### config.mk
export PLATFORM = ihp-sg13g2
export DESIGN_NAME = fork_ctrl
export DESIGN_NICKNAME = d
export VERILOG_FILES = /design/src/rtl/fork_ctrl.sv
export SDC_FILE = /design/constraint.sdc
export NUM_CORES = 1
export LEC_CHECK = 0
export BUFFER_PORTS_ARGS = -buffer_cell sg13g2_buf_2
export CAP_MARGIN = 20
export CORE_ASPECT_RATIO = 1.2
export CORE_MARGIN = 22
export CORE_UTILIZATION = 45
export CTS_BUF_LIST = sg13g2_buf_4
export CTS_CLUSTER_SIZE = 4
export DETAILED_ROUTE_END_ITERATION = 12
export PLACE_DENSITY_LB_ADDON = 0.2
export SYNTH_ARGS = -nofsm -noshare
export SYNTH_HDL_FRONTEND = slang
export SYNTH_SLANG_ARGS = --single-unit
### constraint.sdc
create_clock -name CLK -period 1.2 [get_ports CLK]
set_clock_uncertainty 0.1 [all_clocks]
set_input_delay 0.24 -clock CLK [delete_from_list [all_inputs] [get_ports CLK]]
set_output_delay 0.24 -clock CLK [all_outputs]
set_load 0.02 [all_outputs]
### src/rtl/fork_ctrl.sv
// Two-way eager stream fork: one registered beat is broadcast to two
// valid/ready branches that complete independently. Optional counters: FORK_CTRL_STATS_EN.
module fork_ctrl #(
  parameter int DW = 32
) (
  input  logic          CLK,
  input  logic          RST_N,
  input  logic [DW-1:0] i_dat,
  input  logic          i_valid,
  output logic          i_ready,
  input  logic          en0,
  input  logic          en1,
  output logic [DW-1:0] o0_dat,
  output logic          o0_valid,
  input  logic          o0_ready,
  output logic [DW-1:0] o1_dat,
  output logic          o1_valid,
  input  logic          o1_ready
`ifdef FORK_CTRL_STATS_EN
  ,
  output logic [31:0]   beat_cnt,
  output logic [31:0]   stall_cnt
`endif
);

  // State bits are the pending flags themselves: {pend0, pend1}.
  typedef enum logic [1:0] {
    IDLE  = 2'b00,
    ONLY1 = 2'b01,
    ONLY0 = 2'b10,
    BOTH  = 2'b11
  } state_t;

  state_t        state_q, state_d;
  logic [DW-1:0] dat_q;
  logic          pend0, pend1;
  logic          acc;

  assign pend0 = state_q[1];
  assign pend1 = state_q[0];

  // A branch frees its slot either when idle or when it fires this cycle,
  // which lets a new beat be accepted alongside the final fire.
  assign i_ready = (~pend0 | o0_ready) & (~pend1 | o1_ready);
  assign acc     = i_valid & i_ready;

  always_comb begin
    state_d = state_q;
    if (acc) begin
      state_d = state_t'({en0, en1});
    end else begin
      state_d = state_t'({pend0 & ~o0_ready, pend1 & ~o1_ready});
    end
  end

  // NOTE: sequential state uses non-blocking assignments so every flop
  // samples the pre-edge values regardless of block ordering.
  always_ff @(posedge CLK or negedge RST_N) begin
    if (!RST_N) begin
      state_q <= IDLE;
      dat_q   <= '0;
    end else begin
      state_q <= state_d;
      if (acc) begin
        dat_q <= i_dat;
      end
    end
  end

  assign o0_valid = pend0;
  assign o1_valid = pend1;
  assign o0_dat   = dat_q;
  assign o1_dat   = dat_q;

`ifdef FORK_CTRL_STATS_EN
  // Dropped beats (both enables low) still count as accepted.
  always_ff @(posedge CLK or negedge RST_N) begin
    if (!RST_N) begin
      beat_cnt  <= '0;
      stall_cnt <= '0;
    end else begin
      if (acc) begin
        beat_cnt <= beat_cnt + 32'd1;
      end
      if (i_valid && !i_ready) begin
        stall_cnt <= stall_cnt + 32'd1;
      end
    end
  end
`endif

endmodule

==> impl_metrics.env, run 1 <==
export IMPL_status="finished clean"
export IMPL_worst_slew_pin_slew_ps=217
export IMPL_nets=241
export IMPL_seq_area_frac_synth_pct=61.2
export IMPL_dr_wl_metal3_mm=2.69
export IMPL_drc=0
export IMPL_overflow=0
export IMPL_clkSlewWorstSetupHoldPaths_ps=40
export IMPL_hold_violations=0
export IMPL_cts_root_buf="buf_4"
export IMPL_path_buf_inv=2
export IMPL_required_ps=1190
export IMPL_endpoint_kind="flop"
export IMPL_totalWireLength_mm=6.26
export IMPL_highest_layer="Metal4"
export IMPL_grt_start_max_net_pins=9
export IMPL_hp_class="in -> reg"
export IMPL_slew_viol_final=0
export IMPL_fmax_mhz=964
export IMPL_power_share_switching_pct=24.3
export IMPL_wl_metal2_mm=3.56
export IMPL_drive_above_1_share_pct=61.2
export IMPL_timing_slew_headroom_pct=91.4
export IMPL_numClockSinks=34
export IMPL_taps=0
export IMPL_gp_congestion=0.576
export IMPL_vias=988
export IMPL_path_delay_family="buffers and inverters"
export IMPL_multi_input_area_um2=653
export IMPL_wl_per_cell_um=30.4
export IMPL_dp_cells=191
export IMPL_ant_nets=0
export IMPL_numCtsBuffers=9
export IMPL_dieArea_mm2=0.0149
export IMPL_clock_path_buffers=2
export IMPL_layout_cells_non_filler=206
export IMPL_seq_power_share_pct=57.8
export IMPL_ios=106
export IMPL_fin_crit_sh_pct=86.4
export IMPL_grt_total_usage_pct=5.86
export IMPL_intPower_mw=2.42
export IMPL_syn_inst=110
export IMPL_critPathLaunchType="flop"
export IMPL_rsz0062_at_grt="false"
export IMPL_fp_coreArea_mm2=0.00587
export IMPL_die_h_um=129
export IMPL_initialDrtViolationCount=41
export IMPL_antenna_found_initial=0
export IMPL_ir_worst_vdd_uv=7860
export IMPL_final_seq_area_mm2=0.00167
export IMPL_die_w_um=115
export IMPL_drv_fanout=0
export IMPL_tns_ps=0
export IMPL_synth_ff_latch_count=34
export IMPL_ys_top_cells_by_area="dfrbpq_1, mux2_1, buf_1, buf_16, mux2_2"
export IMPL_crit_type="reg -> reg"
export IMPL_synth_top_cell_by_area="dfrbpq_1"
export IMPL_cpPeakStageDelay_ps=200
export IMPL_min_period_ps=1040
export IMPL_path_max_fanout=8
export IMPL_syn_nets=149
export IMPL_avgSynthCellArea_um2=24.7
export IMPL_dr_wl_metal4_um=11
export IMPL_drv_cap=0
export IMPL_p_clk_share_pct=17.4
export IMPL_grt_pass1_vias=1169
export IMPL_final_cell_mix="buf_2, dfrbpq_1, mux2_1"
export IMPL_crit_path_cell_trace="nand2b_2, nand3_1, buf_4, buf_2, mux2_1"
export IMPL_cts_tree="done"
export IMPL_grt_pass1_wl_mm=8.73
export IMPL_first_pass_iters=3
export IMPL_start_util_pct=46.4
export IMPL_final_common_cell="buf_2"
export IMPL_cts_resized=0
export IMPL_synth_top_area_share_pct=61.2
export IMPL_p_per_area_mw_per_mm2=896
export IMPL_dp_hpwl_mm=5.32
export IMPL_postCtsHoldBufs=0
export IMPL_p_sw_mw=0.776
export IMPL_syn_to_final_growth_pct=31.1
export IMPL_power_mw=3.20
export IMPL_postCtsSetupRepairBufs=0
export IMPL_vias_per_cell=4.80
export IMPL_diodes=0
export IMPL_p_leak_nw=172
export IMPL_synth_area_mm2=0.00272
export IMPL_portBuffers=105
export IMPL_yosysUniqueCellTypes=11
export IMPL_rows=22
export IMPL_fillCellCount=296
export IMPL_slowest_stage="dfrbpq_1"
export IMPL_cts_htree_levels=3
export IMPL_setup_viol=0
export IMPL_clkLatencyLatePin_ps=210
export IMPL_p_comb_share_pct=24.7
export IMPL_arrival_ps=1030
export IMPL_yosysWarnings=1
-- power groups by stage --
| stage | registers [mW] | logic [mW] | clock network, mW |
|---|---|---|---|
| 2_1_floorplan | 1.96 | 0.405 | 0 |
| 3_3_place_gp | 1.86 | 0.803 | 0 |
| 3_5_place_dp | 1.87 | 0.806 | 0 |
| 4_1_cts | 1.86 | 0.809 | 0.573 |
| 5_1_grt | 1.87 | 0.841 | 0.616 |
| 6_report | 1.85 | 0.791 | 0.557 |
-- synth_stat cells --
master / count
mux2_2: 4
nand2b_2: 2
o21ai_1: 2
inv_1: 2
nand3_1: 1
and2_1: 1
buf_1: 32
buf_16: 3
mux2_1: 28
buf_8: 1
dfrbpq_1: 34
-- worst min-delay path, stage by stage --
cell and delay, ps:
buf_2 60, inv_1 30, o21ai_1 50
-- routing by layer --
| layer | vias to the layer above | global-route usage [%] |
|---|---|---|
| Metal1 | 551 | - |
| Metal2 | 435 | 15.4 |
| Metal3 | 2 | 8.90 |
| Metal4 | 0 | 0 |
| Metal5 | - | 0 |
-- worst paths after layout --
| path | start | end | slack [ps] | cells past startpoint |
|---|---|---|---|---|
| max | state_q[1]$_DFF_PN0_ | o0_dat[10]$_DFFE_PN0P_ | 160 | 5 |
| min reg2reg | state_q[0]$_DFF_PN0_ | state_q[0]$_DFF_PN0_ | 210 | 2 |
| max in group asynchronous | RST_N | o0_dat[25]$_DFFE_PN0P_ | 520 | 3 |
| max reg2reg | state_q[1]$_DFF_PN0_ | o0_dat[10]$_DFFE_PN0P_ | 160 | 5 |
| min in group asynchronous | RST_N | o0_dat[27]$_DFFE_PN0P_ | 160 | 1 |
| min | en1 | state_q[0]$_DFF_PN0_ | 100 | 3 |
-- flip-flops by register name (all words and copies together), names as in the netlist --
name,count
o0_dat,32
state_q,2
-- cells by family (layout without fill, tap and decap cells) --
family                 Yosys count  after routing  share of synthesized area [%]
buffers and inverters           38            134                           14.8
flip-flops                      34             34                           61.2
AND/OR/NAND/NOR                  4              4                           1.73
multiplexers                    32             32                           21.6
AO/OA/AOI/OAI                    2              2                          0.667
-- layout make-up --
type	count	share of cell area (%)
inverter	2	0.305
sequential	34	46.7
clock buffer	9	3.66
clock inverter	6	0.915
timing repair buffer	117	30.1
multi-input combinational	38	18.3
-- per-stage QoR --
step                      hold slack, ps  cell area (um^2)  setup slack (ps)  utilization [%]
after floorplan                      232              2720               233                -
after global placement               191              3410              37.1             58.0
after detailed placement             201              3410              7.06             58.0
after CTS                           94.2              3570               154             60.8
after global routing                90.5              3570              93.6             60.8
final                                101              3570               163             60.8
Power figures use the tool's default switching activity.
==> run 2, diff against run 1 <==
==> constraint.sdc (replaced) <==
create_clock -name CLK -period 1.06 [get_ports CLK]
set_clock_uncertainty 0.1 [all_clocks]
set_input_delay 0.212 -clock CLK [delete_from_list [all_inputs] [get_ports CLK]]
set_output_delay 0.212 -clock CLK [all_outputs]
set_load 0.02 [all_outputs]
==> run 2 against run 1 <==
Sequential share of layout area down 0.90 points. Critical path type is now reg -> out. Largest power group unchanged. Highest routed layer unchanged. Clock power up 13%. Via count up 0.10%.
==> impl_metrics.env, run 2 (synthesis gave the netlist of run 1 again) <==
export IMPL_critPathLaunchType="flop"
export IMPL_dp_cells=195
export IMPL_die_h_um=129
export IMPL_endpoint_kind="output pin"
export IMPL_layout_cells_non_filler=208
export IMPL_hold_violations=0
export IMPL_clkSlewWorstSetupHoldPaths_ps=40
export IMPL_cts_htree_levels=3
export IMPL_cts_tree="done"
export IMPL_drc=0
export IMPL_rsz0062_at_grt="false"
export IMPL_hp_class="in -> reg"
export IMPL_p_per_area_mw_per_mm2=1000
export IMPL_numCtsBuffers=9
export IMPL_grt_pass1_vias=1123
export IMPL_clkLatencyLatePin_ps=220
export IMPL_p_leak_nw=170
export IMPL_die_w_um=115
export IMPL_dieArea_mm2=0.0149
export IMPL_fin_crit_sh_pct=92.2
export IMPL_grt_total_usage_pct=5.95
export IMPL_status="finished clean"
export IMPL_numClockSinks=34
export IMPL_dp_hpwl_mm=5.37
export IMPL_taps=0
export IMPL_nets=243
export IMPL_gp_congestion=0.582
export IMPL_crit_type="reg -> out"
export IMPL_vias=989
export IMPL_portBuffers=105
export IMPL_ir_worst_vdd_uv=10100
export IMPL_ant_nets=0
export IMPL_final_seq_area_mm2=0.00167
export IMPL_wl_per_cell_um=30.0
export IMPL_totalWireLength_mm=6.24
export IMPL_diodes=0
export IMPL_final_common_cell="buf_2"
export IMPL_rows=22
export IMPL_worst_slew_pin_slew_ps=213
export IMPL_drv_cap=0
export IMPL_ios=106
export IMPL_fmax_mhz=1020
export IMPL_overflow=0
export IMPL_vias_per_cell=4.75
export IMPL_fp_coreArea_mm2=0.00587
export IMPL_power_mw=3.65
export IMPL_grt_pass1_wl_mm=8.73
export IMPL_multi_input_area_um2=653
export IMPL_cts_root_buf="buf_4"
export IMPL_slew_viol_final=0
export IMPL_initialDrtViolationCount=27
export IMPL_postCtsHoldBufs=0
export IMPL_dr_wl_metal4_um=49
export IMPL_start_util_pct=46.4
export IMPL_path_max_fanout=3
export IMPL_drv_fanout=0
export IMPL_fin_hold_ws_ps=70.7
export IMPL_antenna_found_initial=0
export IMPL_post_route_util_pct=62.2
export IMPL_drive_above_1_share_pct=63.0
export IMPL_clock_path_buffers=2
export IMPL_dr_wl_metal3_mm=2.75
export IMPL_final_cell_mix="buf_2, dfrbpq_1, mux2_1"
export IMPL_tns_ps=0
export IMPL_setup_viol=0
export IMPL_largest_reg_flops=32
export IMPL_min_period_ps=977
export IMPL_first_pass_iters=4
export IMPL_arrival_ps=670
export IMPL_wl_metal2_mm=3.44
export IMPL_syn_to_final_growth_pct=34.0
export IMPL_required_ps=750
export IMPL_fillCellCount=291
export IMPL_timing_slew_headroom_pct=91.5
export IMPL_grt_start_max_net_pins=9
[run 2: changes by cell type in the layout (fill, tap and decap cells not counted)]
| cell | before | now |
|---|---|---|
| buf_1 | 6 | 5 |
| dfrbpq_1 | 34 | 32 |
| buf_2 | 108 | 106 |
| buf_4 | 11 | 13 |
| buf_8 | 1 | 4 |
| dfrbpq_2 | 0 | 2 |
[run 2: critical path: stages, from the launching register on]
cell,delay (ps)
dfrbpq_2,200
nand2b_2,60
and2_1,100
buf_8,90
[run 2: timing repair]
action                                  CTS  global route
endpoints found under the setup margin    0             1
gates resized for setup                   0             3
setup buffers                             0             0
[run 2: path summary, 6_finish.rpt]
check	slack [ps]	startpoint	to	depth (start not counted)
max in group asynchronous	440	RST_N	o0_dat[22]$_DFFE_PN0P_	2
worst min-delay path	70	en0	state_q[1]$_DFF_PN0_	3
worst max-delay path	80	state_q[0]$_DFF_PN0_	i_ready	3
min in group asynchronous	130	RST_N	o0_dat[28]$_DFFE_PN0P_	1
worst max register to register	110	state_q[1]$_DFF_PN0_	o0_dat[30]$_DFFE_PN0P_	5
worst min register to register	210	state_q[1]$_DFF_PN0_	state_q[1]$_DFF_PN0_	2
[run 2: metrics by stage]
stage | area, um^2 | setup WS [ps]
floorplan | 2720 | 121
global placement | 3480 | 4.20
detailed placement | 3480 | -1.56
CTS | 3640 | 3.18
global route | 3650 | 19.5
finish | 3650 | 82.8
[run 2: metal layers]
metal / global-route usage, % / vias up / part of all wire (%)
Metal1: - / 560 / -
Metal2: 15.1 / 421 / 55
Metal3: 9.38 / 8 / 44
Metal4: 0 / 0 / 0.79
Metal5: 0 / - / 0
[run 2: area by class of cell]
type | count | share of cell area (%)
Clock buffer | 9 | 3.58
Clock inverter | 6 | 0.896
Inverter | 2 | 0.299
Multi-Input combinational cell | 38 | 17.9
Sequential cell | 34 | 45.8
Timing Repair Buffer | 119 | 31.5
[run 2: where the power goes]
group / switching, mW / internal [mW]
clock: 0.302 / 0.327
sequential: 0.0995 / 2.00
combinational: 0.477 / 0.444
total: 0.879 / 2.77
==> run 3, diff against run 2 <==
--- a/config.mk
+++ b/config.mk
@@ -7,13 +7,13 @@
 export LEC_CHECK = 0
 export BUFFER_PORTS_ARGS = -buffer_cell sg13g2_buf_2
 export CAP_MARGIN = 20
-export CORE_ASPECT_RATIO = 1.2
 export CORE_MARGIN = 22
 export CORE_UTILIZATION = 45
 export CTS_BUF_LIST = sg13g2_buf_4
 export CTS_CLUSTER_SIZE = 4
 export DETAILED_ROUTE_END_ITERATION = 12
-export PLACE_DENSITY_LB_ADDON = 0.2
+export GPL_ROUTABILITY_DRIVEN = 0
+export PLACE_DENSITY = 0.84
 export SYNTH_ARGS = -nofsm -noshare
 export SYNTH_HDL_FRONTEND = slang
 export SYNTH_SLANG_ARGS = --single-unit
==> run 3 against run 2 <==
Via count fell by 1.2%. Final cell count fell by 0.48%. Critical path depth rose by 2. Cell area fell by 0.30%. Hold slack improved by 5.0 ps. Worst setup slack got worse by 8.5 ps. Combinational power rose by 0.7%. Wire length rose by 0.38%. Critical path type is now reg -> reg. Sequential share of layout area rose by 0.14 points. Clock-buffer cell count did not move.
==> impl_metrics.env, run 3 (synthesis gave the netlist of run 1 again) <==
export IMPL_status="finished clean"
export IMPL_clock_path_buffers=2
export IMPL_path_max_fanout=8
export IMPL_required_ps=1060
export IMPL_timing_slew_headroom_pct=92.9
export IMPL_cts_htree_levels=3
export IMPL_postCtsHoldBufs=0
export IMPL_initialDrtViolationCount=42
export IMPL_portBuffers=105
export IMPL_grt_pass1_vias=1083
export IMPL_slowest_stage="dfrbpq_2"
export IMPL_totalWireLength_mm=6.27
export IMPL_ir_worst_vdd_uv=4130
export IMPL_cts_tree="done"
export IMPL_dr_wl_metal3_mm=2.66
export IMPL_numCtsBuffers=9
export IMPL_drive_above_1_share_pct=62.3
export IMPL_syn_to_final_growth_pct=33.6
export IMPL_rsz0062_at_grt="false"
export IMPL_setup_viol=0
export IMPL_nets=242
export IMPL_grt_pass1_wl_mm=8.42
export IMPL_vias_per_cell=4.72
export IMPL_numClockSinks=34
export IMPL_grt_total_usage_pct=5.72
export IMPL_fin_crit_sh_pct=93.0
export IMPL_crit_type="reg -> reg"
export IMPL_overflow=0
export IMPL_arrival_ps=990
export IMPL_drv_fanout=0
export IMPL_critPathLaunchType="flop"
export IMPL_drc=0
export IMPL_diodes=0
export IMPL_vias=977
export IMPL_worst_slew_pin_slew_ps=179
export IMPL_die_h_um=122
export IMPL_start_util_pct=46.6
export IMPL_final_common_cell="buf_2"
export IMPL_cpPeakStageDelay_ps=200
export IMPL_wl_metal2_mm=3.58
export IMPL_crit_path_cell_trace="nand2b_2, nand3_1, buf_4, buf_4, mux2_1"
export IMPL_largest_reg_flops=32
export IMPL_placed_cell_area_mm2=0.00346
export IMPL_hold_violations=0
export IMPL_ant_nets=0
export IMPL_crit_top_cell="buf_4"
export IMPL_min_period_ps=986
export IMPL_slew_viol_final=0
export IMPL_fmax_mhz=1010
export IMPL_power_mw=3.65
export IMPL_fin_ws_ps=74.3
export IMPL_final_cell_mix="buf_2, dfrbpq_1, mux2_1"
export IMPL_clkLatencyLatePin_ps=220
export IMPL_cts_root_buf="buf_4"
export IMPL_drv_cap=0
export IMPL_tns_ps=0
export IMPL_fp_coreArea_mm2=0.00584
export IMPL_clkSlewWorstSetupHoldPaths_ps=40
export IMPL_endpoint_kind="flop"
export IMPL_wl_per_cell_um=30.3
export IMPL_p_leak_nw=170
export IMPL_dp_hpwl_mm=5.40
export IMPL_dp_slack_ps=-33.3
export IMPL_dr_wl_metal4_um=18
export IMPL_final_cell_area_mm2=0.00364
export IMPL_rows=20
export IMPL_post_route_util_pct=62.2
export IMPL_grt_start_max_net_pins=9
export IMPL_antenna_found_initial=0
export IMPL_dieArea_mm2=0.0148
export IMPL_taps=0
export IMPL_first_pass_iters=3
export IMPL_die_w_um=122
export IMPL_p_per_area_mw_per_mm2=1000
export IMPL_hp_class="in -> reg"
export IMPL_ios=106
## run 3: cell count changes in the layout (fill, tap and decap cells not counted)
cell / before / now
buf_1: 5 / 6
buf_2: 106 / 104
## run 3: per-stage QoR
stage               instances  hold WS [ps]
floorplan                 110           209
CTS                       208          72.8
detailed placement        193           221
global route              207          61.7
global placement          193           220
finish                    207          75.7
## run 3: worst paths after layout
check	slack, ps	end	depth (start not counted)	from
hold reg to reg	220	state_q[1]$_DFF_PN0_	2	state_q[1]$_DFF_PN0_
min in group asynchronous	150	o0_dat[13]$_DFFE_PN0P_	1	RST_N
hold / removal	80	state_q[1]$_DFF_PN0_	3	en0
max in group asynchronous	460	o0_dat[30]$_DFFE_PN0P_	2	RST_N
setup / recovery	70	o0_dat[8]$_DFFE_PN0P_	5	state_q[1]$_DFF_PN0_
setup reg to reg	70	o0_dat[8]$_DFFE_PN0P_	5	state_q[1]$_DFF_PN0_
## run 3: worst max-delay path: cells and delay by family (launching register included)
kind / cells / cell delay (ps)
flip-flops: 1 / 200
multiplexers: 1 / 170
AND/OR/NAND/NOR: 2 / 140
buffers and inverters: 2 / 260
## run 3: area by class of cell
class / count / area, um^2
Clock inverter: 6 / 32.7
Clock buffer: 9 / 131
Sequential cell: 34 / 1670
Inverter: 2 / 10.9
Fill cell: 282 / 2210
Multi-Input combinational cell: 38 / 653
Timing Repair Buffer: 118 / 1140
## run 3: layer usage
metal	global-route usage [%]	vias to the layer above	share of wire, %
Metal1	-	551	-
Metal2	15.4	420	57
Metal3	8.39	6	43
Metal4	0	0	0.29
Metal5	0	-	0
## run 3: report_power, final
group,internal [mW],total [mW],switching [mW]
clock,0.327,0.622,0.294
combinational,0.442,0.927,0.484
sequential,2.00,2.10,0.103
total,2.77,3.65,0.882
## run 3: timing repair
item | 4_1_cts | 5_1_grt
endpoints found under the setup margin | 0 | 1
gates resized for setup | 0 | 3
setup buffers | 0 | 1
